### config.mk
export PLATFORM = asap7
export DESIGN_NAME = voter4_session_ctrl
export DESIGN_NICKNAME = d
export VERILOG_FILES = /design/src/rtl/voter4_pkg.sv /design/src/rtl/voter4_win_timer.sv /design/src/rtl/voter4_session_ctrl.sv
export SDC_FILE = /design/constraint.sdc
export NUM_CORES = 1
export LEC_CHECK = 0
export ABC_AREA = 0
export BUFFER_PORTS_ARGS = -buffer_cell BUFx4_ASAP7_75t_R
export CAP_MARGIN = 20
export CORE_ASPECT_RATIO = 0.8
export CORE_MARGIN = 1
export CORE_UTILIZATION = 60
export CORNER = BC
export DETAILED_ROUTE_END_ITERATION = 10
export PLACE_DENSITY_LB_ADDON = 0.25
export SETUP_SLACK_MARGIN = 20.0
export SYNTH_ARGS = -nofsm -noshare
export SYNTH_HDL_FRONTEND = slang
export SYNTH_SLANG_ARGS = --single-unit
### constraint.sdc
# times in ps, capacitances in fF
create_clock -name clk -period 275 [get_ports clk]
set_input_delay 13.75 -clock clk [delete_from_list [all_inputs] [get_ports clk]]
set_output_delay 13.75 -clock clk [all_outputs]
set_load 1 [all_outputs]
### src/rtl/voter4_pkg.sv
// Shared types and constants for the 4-member voting session controller.
// Contents: state_t session state enum, voter count and tally width,
// and a popcount helper used to add several simultaneous yes votes.
package voter4_pkg;

    localparam int N_VOTERS = 4;
    localparam int CNT_W    = 3;

    typedef enum logic [1:0] {
        IDLE  = 2'd0,
        OPEN  = 2'd1,
        TALLY = 2'd2,
        SHOW  = 2'd3
    } state_t;

    function automatic logic [CNT_W-1:0] count_ones(input logic [N_VOTERS-1:0] v);
        logic [CNT_W-1:0] c;
        c = '0;
        for (int i = 0; i < N_VOTERS; i++) begin
            c = c + CNT_W'(v[i]);
        end
        return c;
    endfunction

endpackage

### src/rtl/voter4_win_timer.sv
// Loadable down-counter with terminal-count flag, shared by the vote window
// and the result display period.
// Ports:
//   clk, rst  - clock, synchronous active-high reset (count -> 0)
//   load      - load load_val this cycle (takes priority over counting)
//   load_val  - value to load; a period of N cycles is loaded as N-1
//   tc        - high while the count is zero
module voter4_win_timer #(
    parameter int W = 4
) (
    input  logic         clk,
    input  logic         rst,
    input  logic         load,
    input  logic [W-1:0] load_val,
    output logic         tc
);

    logic [W-1:0] count;

    always_ff @(posedge clk) begin
        if (rst) begin
            count <= '0;
        end else if (load) begin
            count <= load_val;
        end else if (count != '0) begin
            count <= count - 1'b1;
        end
    end

    assign tc = (count == '0);

endmodule

### src/rtl/voter4_session_ctrl.sv
// Voting session controller around a 4-input majority vote.
// A start edge opens a timed window; each member casts one yes/no vote;
// the window closes on timeout or once all four have voted; the result is
// shown on led for a display period, then the block returns to idle.
//
// Optional build macro: VOTER4_SESSION_TIE_EN adds the tie output and
// forces led low on a 2 yes / 2 no result.
//
// Ports:
//   clk, rst     - clock, synchronous active-high reset
//   start        - session request, acted on at its rising edge in IDLE
//   vote_req     - per-member cast strobe, acted on at rising edge in OPEN
//   vote_val     - per-member vote value (1 = yes), sampled with vote_req
//   busy         - session in progress (OPEN, TALLY, SHOW)
//   window_open  - vote window open
//   voted        - members that have cast in the current session
//   yes_cnt      - yes votes cast so far
//   led          - pass indicator, valid in SHOW
//   done         - one-cycle pulse in the first SHOW cycle
//   tie          - (macro only) 2/2 split, held through SHOW
//
// state | meaning
// IDLE  | waiting for start edge, led forced low
// OPEN  | vote window running, votes latched
// TALLY | one cycle, pass/tie decision registered
// SHOW  | result displayed for SHOW_CYCLES, results frozen
module voter4_session_ctrl
    import voter4_pkg::*;
#(
    parameter int WIN_CYCLES  = 12000000,
    parameter int SHOW_CYCLES = 24000000,
    parameter int PASS_TH     = 3
) (
    input  logic                clk,
    input  logic                rst,
    input  logic                start,
    input  logic [N_VOTERS-1:0] vote_req,
    input  logic [N_VOTERS-1:0] vote_val,
    output logic                busy,
    output logic                window_open,
    output logic [N_VOTERS-1:0] voted,
    output logic [CNT_W-1:0]    yes_cnt,
    output logic                led,
    output logic                done
`ifdef VOTER4_SESSION_TIE_EN
    ,
    output logic                tie
`endif
);

    localparam int MAX_CYC = (WIN_CYCLES > SHOW_CYCLES) ? WIN_CYCLES : SHOW_CYCLES;
    localparam int TW      = (MAX_CYC > 1) ? $clog2(MAX_CYC) : 1;

    localparam logic [TW-1:0]    WIN_LOAD  = TW'(WIN_CYCLES - 1);
    localparam logic [TW-1:0]    SHOW_LOAD = TW'(SHOW_CYCLES - 1);
    localparam logic [CNT_W-1:0] PASS_C    = CNT_W'(PASS_TH);

    state_t state, state_next;

    logic                start_prev;
    logic [N_VOTERS-1:0] req_prev;
    logic                start_edge;
    logic [N_VOTERS-1:0] new_cast;
    logic [CNT_W-1:0]    new_yes;

    logic          timer_load;
    logic [TW-1:0] timer_val;
    logic          timer_tc;

    // History registers reset to 1 so a level already high at reset
    // release is not mistaken for an edge.
    assign start_edge = start & ~start_prev;
    assign new_cast   = vote_req & ~req_prev & ~voted;
    assign new_yes    = count_ones(new_cast & vote_val);

    assign busy        = (state != IDLE);
    assign window_open = (state == OPEN);

    voter4_win_timer #(
        .W (TW)
    ) u_timer (
        .clk      (clk),
        .rst      (rst),
        .load     (timer_load),
        .load_val (timer_val),
        .tc       (timer_tc)
    );

    always_ff @(posedge clk) begin
        if (rst) begin
            state <= IDLE;
        end else begin
            state <= state_next;
        end
    end

    always_comb begin
        state_next = state;
        timer_load = 1'b0;
        timer_val  = '0;
        case (state)
            IDLE:    if (start_edge) state_next = OPEN;
            // Early close looks at the registered voted vector, so the
            // window closes the cycle after the fourth vote lands.
            OPEN:    if (timer_tc || (voted == '1)) state_next = TALLY;
            TALLY:   state_next = SHOW;
            SHOW:    if (timer_tc) state_next = IDLE;
            default: state_next = IDLE;
        endcase
        // The timer restarts on every state change; a period of N cycles
        // is loaded as N-1 so tc coincides with the last cycle.
        if (state_next != state) begin
            timer_load = 1'b1;
            if (state_next == OPEN) begin
                timer_val = WIN_LOAD;
            end else if (state_next == SHOW) begin
                timer_val = SHOW_LOAD;
            end
        end
    end

`ifdef VOTER4_SESSION_TIE_EN
    logic tie_now;
    // A tie needs every member to have voted: 2 yes against 2 no.
    assign tie_now = (voted == '1) && (yes_cnt == CNT_W'(N_VOTERS / 2));
`endif

    always_ff @(posedge clk) begin
        if (rst) begin
            start_prev <= 1'b1;
            req_prev   <= '1;
            voted      <= '0;
            yes_cnt    <= '0;
            led        <= 1'b0;
            done       <= 1'b0;
`ifdef VOTER4_SESSION_TIE_EN
            tie        <= 1'b0;
`endif
        end else begin
            start_prev <= start;
            req_prev   <= vote_req;
            done       <= (state == TALLY);
            case (state)
                IDLE: begin
                    led <= 1'b0;
`ifdef VOTER4_SESSION_TIE_EN
                    tie <= 1'b0;
`endif
                    if (start_edge) begin
                        voted   <= '0;
                        yes_cnt <= '0;
                    end
                end
                OPEN: begin
                    voted   <= voted | new_cast;
                    yes_cnt <= yes_cnt + new_yes;
                end
                TALLY: begin
`ifdef VOTER4_SESSION_TIE_EN
                    tie <= tie_now;
                    led <= (yes_cnt >= PASS_C) && !tie_now;
`else
                    led <= (yes_cnt >= PASS_C);
`endif
                end
                SHOW: begin
                    if (timer_tc) begin
                        led <= 1'b0;
`ifdef VOTER4_SESSION_TIE_EN
                        tie <= 1'b0;
`endif
                    end
                end
                default: ;
            endcase
        end
    end

endmodule

# Word level (Yosys, flattened, before mapping)
# Index checks and enable logic that the tools add are counted.
# totals
reg_bits,41
in_bits,11
output_inout_bits,11
# op_classes
addsub,5
order_cmp,1
eq_ne,9
mux,16
bitwise,8
n_reduce_logical,10
# ops
operator,n
$mux 25,5
$logic_not 25->1,1
$reduce_bool 25->1,1
$sub 25x1->25 const B,1
$and 4x4->4,3
$not 4->4,2
$pmux 2 s4,1
$pmux 4 s2,1
$eq 2x2->1 const B,3
$mux 2,3
$pmux 3 s2,1
$reduce_bool 2->1,3
$eq 2x1->1 const B,2
$eq 4x4->1 const B,1
$mux 4,1
$ne 2x2->1 const B,2
$or 4x4->4,1
$reduce_and 2->1,2
$add 2x1->3,1
$add 3x1->3,1
$add 3x3->3,1
$ge 3x2->1 const B,1
$mux 3,1
$pmux 1 s3,1
other kinds (8),9

# Logic depth before layout (Yosys ltp)
# Gate-level depths: netlist of the first run.
# logic_depth
word_depth,9
ltp_mapped,7
depth_no_buf,7

# By module
# Synthesis of the first run repeated with hierarchy kept, for this count alone.
# hier_totals
hier_cells,243
hier_area_um2,33.534
# modules_own_cells
module,instances,cells_each,area_each_um2
voter4_win_timer,1,151,21.710
voter4_session_ctrl,1,92,11.824

# Worst setup path after synthesis of the first run
# OpenSTA, ideal clock, no wires.
# synth_path
kind,register to register
from,register voted[2]
to,register yes_cnt[2]
setup_time_ps,15.1
t_arrival_ps,219.2
t_required_ps,259.9
path_slack_ps,40.7
stages_incl_launch_ff,8
path_buffers,0
cell_sequence,DFFHQNx1 -> AND4x1 -> FAx1 -> FAx1 -> FAx1 -> OR3x1 -> AND3x1 -> OA21x2
# synth_between
elab_chain_cells,7
# synth_rtl
item,line_no,text
from (decl),voter4_session_ctrl.sv:41,"output logic [N_VOTERS-1:0] voted,"
from (signal assigned),voter4_session_ctrl.sv:155,voted <= voted | new_cast;
$not 4->4,voter4_session_ctrl.sv:73,assign new_cast = vote_req & ~req_prev & ~voted;
$and 4x4->4,voter4_session_ctrl.sv:73,
$and 4x4->4,voter4_session_ctrl.sv:74,assign new_yes = count_ones(new_cast & vote_val);
$add 2x1->3,voter4_pkg.sv:20,c = c + CNT_W'(v[i]);
$add 3x1->3,voter4_pkg.sv:20,
$add 3x3->3,voter4_session_ctrl.sv:156,yes_cnt <= yes_cnt + new_yes;
$pmux 3 s2,voter4_session_ctrl.sv:143,case (state)
to (signal assigned),voter4_session_ctrl.sv:156,
to (decl),voter4_session_ctrl.sv:42,"output logic [CNT_W-1:0] yes_cnt,"
# No other way between the ends.
# A chain may end at the register's enable or synchronous reset.

# Final worst setup path of the first run
# layout_path
from,register voted[2]
to,register yes_cnt[1]
# The elaborated chain is that of the path after synthesis.

==> results of run 1 <==
==> cells by family (layout without fill, tap and decap cells) <==
| family | count (synthesis) | after routing | share of synthesized area |
|---|---|---|---|
| AOI/OAI and AO/OA | 73 | 73 | 0.253 |
| and+or+nand+nor | 90 | 90 | 0.266 |
| adders and majority gates | 3 | 3 | 0.0179 |
| DFF | 41 | 41 | 0.349 |
| xor gates and xnor gates | 11 | 11 | 0.0514 |
| buffers and inverters | 37 | 63 | 0.0634 |
==> final timing paths <==
path                            slack (ps)  cells after the start                     from                       to
worst max-delay path                    36                      6    voted[2]$_SDFFE_PP0P_  yes_cnt[1]$_SDFFE_PP0P_
worst min register to register          46                      2  yes_cnt[0]$_SDFFE_PP0P_  yes_cnt[0]$_SDFFE_PP0P_
worst min-delay path                     1                      3                      rst  yes_cnt[0]$_SDFFE_PP0P_
worst max register to register          36                      6    voted[2]$_SDFFE_PP0P_  yes_cnt[1]$_SDFFE_PP0P_
==> layout make-up <==
cell class / instances / area, um2 / share of cell area
repair buffers: 29 / 2.76 / 0.0718
clock inverters: 1 / 0.0729 / 0.00190
flip-flops and latches: 41 / 12.0 / 0.311
well taps: 48 / 1.40 / 0.0364
inverters: 26 / 1.14 / 0.0296
clock buffers: 7 / 0.919 / 0.0239
multi-input cells: 177 / 20.2 / 0.525
==> tightest hold or removal path: cells and delay by family <==
family / cells / cell delay [ps]
buffers and inverters: 2 / 32
AO/OA/AOI/OAI: 1 / 7
==> sequential cells by signal, indices dropped and copies added, names as in the netlist <==
name           count
done               1
led                1
req_prev           4
start_prev         1
state              2
u_timer.count     25
voted              4
yes_cnt            3
==> metal layers <==
metal,vias to the layer above,wire [um]
M7,-,0
M6,0,0
M5,0,24
M4,25,54
M3,139,268
M2,1299,264
M1,954,-
==> placed cells by master (no fill, tap or decap), drive strengths merged, types with 2 or more instances in the layout <==
master / n
DFFHQN: 41
BUF: 36
AND3: 27
INV: 27
OA21: 24
AOI21: 17
AO21: 13
AND4: 12
OR2: 9
NAND2: 8
AND2: 7
OR3: 7
XNOR2: 7
AND5: 7
NOR2: 6
XOR2: 4
OAI21: 3
AO211: 3
NAND3: 3
OA211: 3
FA: 3
OR4: 2
OA31: 2
AOI211: 2
OR5: 2
OA22: 2
==> what timing repair did <==
| item | 4_1_cts | 5_1_grt |
|---|---|---|
| hold buffers | 6 | 0 |
| setup endpoints to repair | 0 | 2 |
| hold endpoints to repair | 8 | 0 |
==> where the power goes <==
group          switching (W)  total [W]  internal, W
clock              0.0000800   0.000164    0.0000839
sequential         0.0000802   0.000416     0.000336
combinational       0.000346   0.000713     0.000367
total               0.000506    0.00129     0.000787
==> through the flow <==
step                total power, W  std cells  worst slack, ps
global placement           0.00112        315             34.4
detailed placement         0.00113        315             29.9
CTS                        0.00129        329             28.7
finish                     0.00129        329             36.1
floorplan                  0.00108        255             40.7
global route               0.00133        329             27.2
==> impl_metrics.csv, run 1 <==
group,metric,value,unit
grt,grtUsagem3,0.142,
grt,via_count_of_the_first_global_routing_pass,2139,
critical_path,cp_slowest_cell,"FAx1",
sta,final_max_slew_viols,0,
detailed_routing,via_count,2417,
floorplanning,initial_core_util,0.628,
clock_network,postCtsResizedCells,0,
detailed_routing,detail_routed_via_count_per_cell,7.35,
power,vdd_ir_drop_max,7840,uV
critical_path,worstSetupStartpointType,"register",
clock_network,cts_buffer_depth,2,
floorplanning,die-width,10.5,um
sta,finalClockSkew,3.73,ps
final_layout,postLayoutCellArea,38.4,um2
final_layout,finalNetCount,294,
sta,worst_slew_margin_rel,0.792,
sta,timing.hold.ws,1.13,ps
floorplanning,dieHeight,8.76,um
floorplanning,placeableCoreArea,54.6,um2
power,power.static_leakage,24.9,nW
detailed_routing,avgRoutedWirePerCell,1.86,um
status,outcome,"finished, final reports clean",
critical_path,worst_path_most_repeated_cell,"FAx1",
critical_path,top_family_by_delay_on_critical_path,"adder cells",
clock_network,tritoncts,"built",
critical_path,crit_required,305,ps
detailed_routing,routed_wirelength,611,um
synthesis,synth_common_cells,"DFFHQNx1 (41), AND3x1 (27), INVx1 (26)",
grt,grt_overflow_total,0,
grt,gr-max-usage-layer,"M2",
final_layout,layout-drive-gt1-share,0.370,
clock_network,clk-insertion-delay-late,41,ps
sta,tns,0,ps
sta,maxClockFrequency,4190,MHz
sta,final.min_clock_period,239,ps
placement,gp_routability_congestion,0.554,
synthesis,area_share_of_the_largest_cell_type_after_synthesis,0.349,
sta,grt_setup_unrepaired,"no",
synthesis,synth_cell_type_count,34,
grt,globalRouteTotalUtil,0.0833,
synthesis,synth.top_cells.by_area,"DFFHQNx1 (35%), OA21x2 (7.1%), AND3x1 (6.9%)",
synthesis,syn_nets,269,
synthesis,synthFlopType,"DFFHQNx1",
synthesis,avgSynthCellArea,0.134,um2
synthesis,synthesis.area,34.3,um2
final_layout,final_core_utilization,0.704,
placement,postPlaceCellArea,37.0,um2
clock_network,ctsRootBufferMaster,"BUFx2",
power,power-per-cell-area,33700,nW/um2
critical_path,crit_fanout,3,
clock_network,cts.htree.levels,2,
clock_network,cts_post_setup_buffers_inserted,0,
synthesis,synth-seq-cells,41,
critical_path,end_kind,"register",
synthesis,synth_warnings,1,
critical_path,worst_ep_arrival_time,269,ps
synthesis,most_repeated_cell_in_the_gate_level_netlist_after_synthesis,"DFFHQNx1",
detailed_routing,detail_route.drc_violations,0,
sta,hold_violations,0,
detailed_routing,detail_route.first_pass.iterations,4,
detailed_routing,drt_first_iter_violations,55,
critical_path,timing.critical_path.buf_inv,0,
floorplanning,ioPinCount,22,
placement,io_buffers,21,
floorplanning,die_area,91.6,um2
grt,grt_start_max_net_pins,15,
clock_network,clock_sinks,41,
synthesis,postSynth.asyncResetShare,0,
worst_hold_path,worst_hold_path_type,"in -> reg",
job,maxCapViolCount,0,
final_layout,area_growth,12.0,%
synthesis,synth_top_area_cell,"DFFHQNx1",
clock_network,clk_pin_slew_worst_paths,29,ps
clock_network,cts-buffers-inserted,5,
sta,layout_worst_path_cycle_share,0.869,
grt,use_m2,0.213,
floorplanning,floorplan.rows,24,
critical_path,path_cells,"AND4x1 > FAx1 > FAx1 > FAx1 > OR3x1 > AOI21x1",
synthesis,ys_seq_area_frac,0.349,
grt,use_m4,0.0207,
grt,grt_first_pass_wirelength,983,um
final_layout,num-fill-cells,292,
synthesis,synthesized_instance_count,255,
placement,dp_hpwl,465,um
final_layout,antenna-diode-count,0,
critical_path,critical_setup_path_kind,"reg -> reg",
sta,worstMarginPinSlew,66.5,ps
critical_path,largest_stage_delay_on_the_critical_path,49,ps
detailed_routing,drt.antenna.violating_nets,0,
sta,setup_viol,0,
No activity file was read; power rests on OpenSTA's default activity.
==> run 2: changes to the inputs <==
==> constraint.sdc (replaced) <==
# times in ps, capacitances in fF
create_clock -name clk -period 236 [get_ports clk]
set_input_delay 11.8 -clock clk [delete_from_list [all_inputs] [get_ports clk]]
set_output_delay 11.8 -clock clk [all_outputs]
set_load 1 [all_outputs]
==> impl_metrics.csv, run 2 (synthesis gave the netlist of run 1 again) <==
group,metric,value,unit
status,outcome,"finished, final reports clean",
final_layout,final_core_utilization,0.714,
detailed_routing,via_count,2516,
floorplanning,floorplan.rows,24,
floorplanning,dieHeight,8.76,um
detailed_routing,detail_routed_via_count_per_cell,7.44,
detailed_routing,avgRoutedWirePerCell,1.86,um
placement,gp_routability_congestion,0.539,
detailed_routing,wl_m4,55,um
clock_network,clock_sinks,41,
worst_hold_path,worst_hold_path_type,"in -> reg",
grt,grt_first_pass_wirelength,1030,um
placement,dpl_worst_slack,7.39,ps
final_layout,largest-register,"u_timer.count",
detailed_routing,routed.top_layer,"M5",
detailed_routing,drt_m2_wl,251,um
sta,layout_worst_path_cycle_share,0.951,
critical_path,largest_stage_delay_on_the_critical_path,44,ps
final_layout,antenna-diode-count,0,
critical_path,crit_fanout,2,
sta,worstMarginPinSlew,65.3,ps
critical_path,timing.critical_path.buf_inv,0,
grt,grt_start_max_net_pins,14,
critical_path,top_family_by_delay_on_critical_path,"adder cells",
sta,final.min_clock_period,224,ps
job,maxCapViolCount,0,
floorplanning,ioPinCount,22,
power,power-per-cell-area,38200,nW/um2
floorplanning,placeableCoreArea,54.6,um2
clock_network,clk_pin_slew_worst_paths,26,ps
clock_network,ctsRootBufferMaster,"BUFx2",
clock_network,cts.htree.levels,2,
floorplanning,die-width,10.5,um
final_layout,area_growth,13.6,%
final_layout,layout_common_cells,"DFFHQNx1 (40), AND3x1 (27), INVx1 (26)",
clock_network,clk-insertion-delay-late,39,ps
critical_path,worstSetupStartpointType,"register",
sta,hold_violations,0,
clock_network,cts-buffers-inserted,5,
critical_path,worst_path_most_repeated_cell,"FAx1",
critical_path,cp_slowest_cell,"FAx1",
floorplanning,initial_core_util,0.628,
detailed_routing,detail_route.drc_violations,0,
sta,setup_viol,0,
sta,timing.hold.ws,3.72,ps
placement,dp_hpwl,474,um
critical_path,crit_required,266,ps
critical_path,path_cells,"AND4x1 > FAx1 > FAx1 > FAx1 > OR3x1 > AOI21x1",
sta,grt_setup_unrepaired,"yes",
detailed_routing,routed_wirelength,628,um
detailed_routing,drt.antenna.violating_nets,0,
final_layout,leading_cell_type_in_the_layout_fill_and_taps_excluded,"DFFHQNx1",
sta,tns,0,ps
grt,via_count_of_the_first_global_routing_pass,2319,
detailed_routing,detail_route.first_pass.iterations,3,
sta,finalWorstSetupSlack,11.6,ps
grt,globalRouteTotalUtil,0.0873,
final_layout,largest_registers,"u_timer.count: 25 flops, req_prev: 4 flops, voted: 4 flops",
clock_network,tritoncts,"built",
floorplanning,die_area,91.6,um2
final_layout,largest_register_ff_count,25,
grt,grt_overflow_total,0,
detailed_routing,drt_first_iter_violations,62,
critical_path,worst_ep_arrival_time,254,ps
critical_path,end_kind,"register",
clock_network,cts_buffer_depth,2,
placement,io_buffers,21,
final_layout,finalNetCount,305,
final_layout,layout-drive-gt1-share,0.393,
sta,finalClockSkew,3.53,ps
detailed_routing,wire_length_on_m3,305,um
sta,maxClockFrequency,4460,MHz
critical_path,critical_setup_path_kind,"reg -> reg",
sta,worst_slew_margin_rel,0.796,
sta,final_max_slew_viols,0,
power,vdd_ir_drop_max,10900,uV
power,power.static_leakage,25.7,nW
-- run 2: changes by cell type in the layout (fill, tap and decap cells not counted), sizes merged --
cell,delta
BUF,+10
INV,-1
-- run 2: cell type report --
class / instances / area (um2)
fill: 283 / 15.6
multi-input combinational: 177 / 20.2
inverter: 26 / 1.14
sequential: 41 / 12.0
tap: 48 / 1.40
timing repair buffer: 40 / 3.70
clock buffer: 6 / 0.598
-- run 2: path summary, 6_finish.rpt --
check / startpoint / end / slack, ps / cells past startpoint
max: req_prev[2]$_SDFF_PP1_ / yes_cnt[1]$_SDFFE_PP0P_ / 12 / 6
min: start / start_prev$_SDFF_PP1_ / 4 / 3
max reg2reg: req_prev[2]$_SDFF_PP1_ / yes_cnt[1]$_SDFFE_PP0P_ / 12 / 6
min reg2reg: yes_cnt[0]$_SDFFE_PP0P_ / yes_cnt[0]$_SDFFE_PP0P_ / 47 / 2
-- run 2: metrics by stage --
stage          power, W  instances  area, um2
2_1_floorplan   0.00126        255       34.3
3_3_place_gp    0.00134        324       37.8
3_5_place_dp    0.00135        324       37.8
4_1_cts         0.00148        337       38.9
5_1_grt         0.00153        338       39.0
6_report        0.00149        338       39.0
-- run 2: per-layer routing --
layer / vias to the layer above / track usage
M5: 0 / 0.0245
M1: 974 / -
M7: - / 0
M6: 0 / 0
M3: 156 / 0.169
M4: 20 / 0.0251
M2: 1366 / 0.206
-- run 2: repair_timing --
action                                  4_1_cts  5_1_grt
hold endpoints to repair                      8        2
hold buffers                                  6        1
gates resized for setup                       0        1
setup buffers                                 1        0
endpoints found under the setup margin        2       11
pin swaps                                     4        0
-- run 2: power breakdown --
| part | internal, W | switching (W) | total, W | leakage, nW |
|---|---|---|---|---|
| sequential | 0.000391 | 0.0000809 | 0.000472 | 6.61 |
| combinational | 0.000455 | 0.000423 | 0.000878 | 18.6 |
| clock | 0.0000574 | 0.0000821 | 0.000140 | 0.446 |
-- run 2: worst register-to-register path, stage by stage (launching register included) --
cell      delay [ps]
DFFHQNx1          43
AND4x1            28
FAx1              44
FAx1              31
FAx1              36
OR3x1             25
AOI21x1            8
==> run 3: changes to the inputs <==
--- a/config.mk
+++ b/config.mk
@@ -8,7 +8,7 @@
 export ABC_AREA = 0
 export BUFFER_PORTS_ARGS = -buffer_cell BUFx4_ASAP7_75t_R
 export CAP_MARGIN = 20
-export CORE_ASPECT_RATIO = 0.8
+export CORE_ASPECT_RATIO = 1.2
 export CORE_MARGIN = 1
 export CORE_UTILIZATION = 60
 export CORNER = BC
==> impl_metrics.csv, run 3 (synthesis gave the netlist of run 1 again) <==
group,metric,value,unit
status,outcome,"finished, final reports clean",
placement,gp_routability_congestion,0.506,
clock_network,ctsRootBufferMaster,"BUFx2",
critical_path,cp_slowest_cell,"FAx1",
floorplanning,die-width,8.90,um
sta,grt_setup_unrepaired,"yes",
power,vdd_ir_drop_max,7120,uV
detailed_routing,detail_route.first_pass.iterations,3,
sta,final.min_clock_period,224,ps
sta,setup_viol,0,
grt,grt_start_max_net_pins,14,
floorplanning,ioPinCount,22,
floorplanning,initial_core_util,0.617,
final_layout,finalNetCount,305,
clock_network,tritoncts,"built",
sta,finalClockSkew,3.91,ps
final_layout,antenna-diode-count,0,
sta,maxClockFrequency,4470,MHz
final_layout,layout_common_cells,"DFFHQNx1 (41), AND3x1 (27), INVx1 (26)",
job,maxCapViolCount,0,
sta,tns,0,ps
clock_network,cts.htree.levels,2,
floorplanning,placeableCoreArea,55.5,um2
worst_hold_path,worst_hold_path_type,"in -> reg",
final_layout,largest-register,"u_timer.count",
clock_network,clk-insertion-delay-late,40,ps
clock_network,clk_pin_slew_worst_paths,28,ps
grt,via_count_of_the_first_global_routing_pass,2273,
placement,dp_hpwl,468,um
grt,grt_overflow_total,0,
sta,layout_worst_path_cycle_share,0.948,
power,power-per-cell-area,38100,nW/um2
critical_path,worstSetupStartpointType,"register",
critical_path,worst_path_most_repeated_cell,"FAx1",
floorplanning,die_area,91.5,um2
detailed_routing,routed_wirelength,617,um
clock_network,clock_sinks,41,
detailed_routing,drt.antenna.violating_nets,0,
critical_path,crit_required,268,ps
sta,worst_slew_margin_rel,0.843,
sta,worstMarginPinSlew,50.3,ps
detailed_routing,avgRoutedWirePerCell,1.76,um
placement,io_buffers,21,
sta,final_max_slew_viols,0,
critical_path,worst_ep_arrival_time,256,ps
floorplanning,dieHeight,10.3,um
detailed_routing,drt_first_iter_violations,33,
sta,hold_violations,0,
floorplanning,floorplan.rows,30,
clock_network,cts_buffer_depth,2,
final_layout,area_growth,14.9,%
final_layout,area.sequential,12.0,um2
final_layout,largest_registers,"u_timer.count: 25 flops, req_prev: 4 flops, voted: 4 flops",
final_layout,leading_cell_type_in_the_layout_fill_and_taps_excluded,"DFFHQNx1",
detailed_routing,detail_route.drc_violations,0,
detailed_routing,via_count,2483,
power,totalPowerFinal,0.00150,W
critical_path,crit_fanout,2,
final_layout,largest_register_ff_count,25,
critical_path,top_family_by_delay_on_critical_path,"adder cells",
grt,globalRouteTotalUtil,0.0847,
final_layout,multi_input_area,20.2,um2
critical_path,end_kind,"register",
critical_path,path_cells,"AND4x1 > FAx1 > FAx1 > FAx1 > OR3x1 > AOI21x1",
final_layout,num-fill-cells,282,
final_layout,layout-drive-gt1-share,0.402,
critical_path,critical_setup_path_kind,"reg -> reg",
detailed_routing,detail_routed_via_count_per_cell,7.07,
critical_path,largest_stage_delay_on_the_critical_path,44,ps
grt,grt_first_pass_wirelength,1020,um
critical_path,timing.critical_path.buf_inv,0,
clock_network,cts-buffers-inserted,5,
power,power.static_leakage,25.7,nW
[run 3: worst reg2reg max path: stages (launching register included)]
cell      delay (ps)
DFFHQNx1          43
AND4x1            28
FAx1              44
FAx1              32
FAx1              36
OR3x1             25
AOI21x1            8
[run 3: report_power, final]
part	leakage (nW)	total [W]	switching [W]	internal (W)
clock	0.495	0.000145	0.0000855	0.0000598
combinational	18.6	0.000881	0.000425	0.000456
sequential	6.56	0.000474	0.0000832	0.000391
[run 3: worst paths after layout]
check	depth (start not counted)	slack, ps	start	to
max reg2reg	6	12	req_prev[0]$_SDFF_PP1_	yes_cnt[1]$_SDFFE_PP0P_
min reg2reg	2	46	yes_cnt[0]$_SDFFE_PP0P_	yes_cnt[0]$_SDFFE_PP0P_
max	6	12	req_prev[0]$_SDFF_PP1_	yes_cnt[1]$_SDFFE_PP0P_
min	3	2	start	start_prev$_SDFF_PP1_
[run 3: area by class of cell]
| class | instances | area share |
|---|---|---|
| Multi-Input combinational cell | 177 | 0.513 |
| Sequential cell | 41 | 0.303 |
| Clock inverter | 1 | 0.00185 |
| Timing Repair Buffer | 40 | 0.0936 |
| Clock buffer | 6 | 0.0152 |
| Inverter | 26 | 0.0289 |
| Tap cell | 60 | 0.0444 |
[run 3: metal layers]
layer,GRT usage,vias to the layer above,wire (um)
M2,0.187,1373,240
M5,0.0237,0,13
M7,0,-,0
M6,0,0,0
M1,-,975,-
M3,0.175,121,314
M4,0.0246,14,49
[run 3: through the flow]
step / area (um2) / setup slack [ps] / utilization / hold slack [ps] / cells
after floorplan: 34.3 / 14.8 / - / 17.0 / 255
after global placement: 37.9 / 6.73 / 0.683 / 33.7 / 334
after detailed placement: 37.9 / 3.67 / 0.683 / 33.8 / 334
after CTS: 39.4 / 11.2 / 0.709 / 1.74 / 351
after global routing: 39.4 / 3.80 / 0.709 / 0.198 / 351
final: 39.4 / 12.2 / 0.709 / 2.27 / 351
[run 3: timing repair]
action                     CTS  global route
setup buffers                2             0
setup endpoints to repair    2             8
hold endpoints to repair     8             0
gates cloned                 0             0
hold buffers                 8             0
pin swaps                    3             1
gates resized for setup      0             3
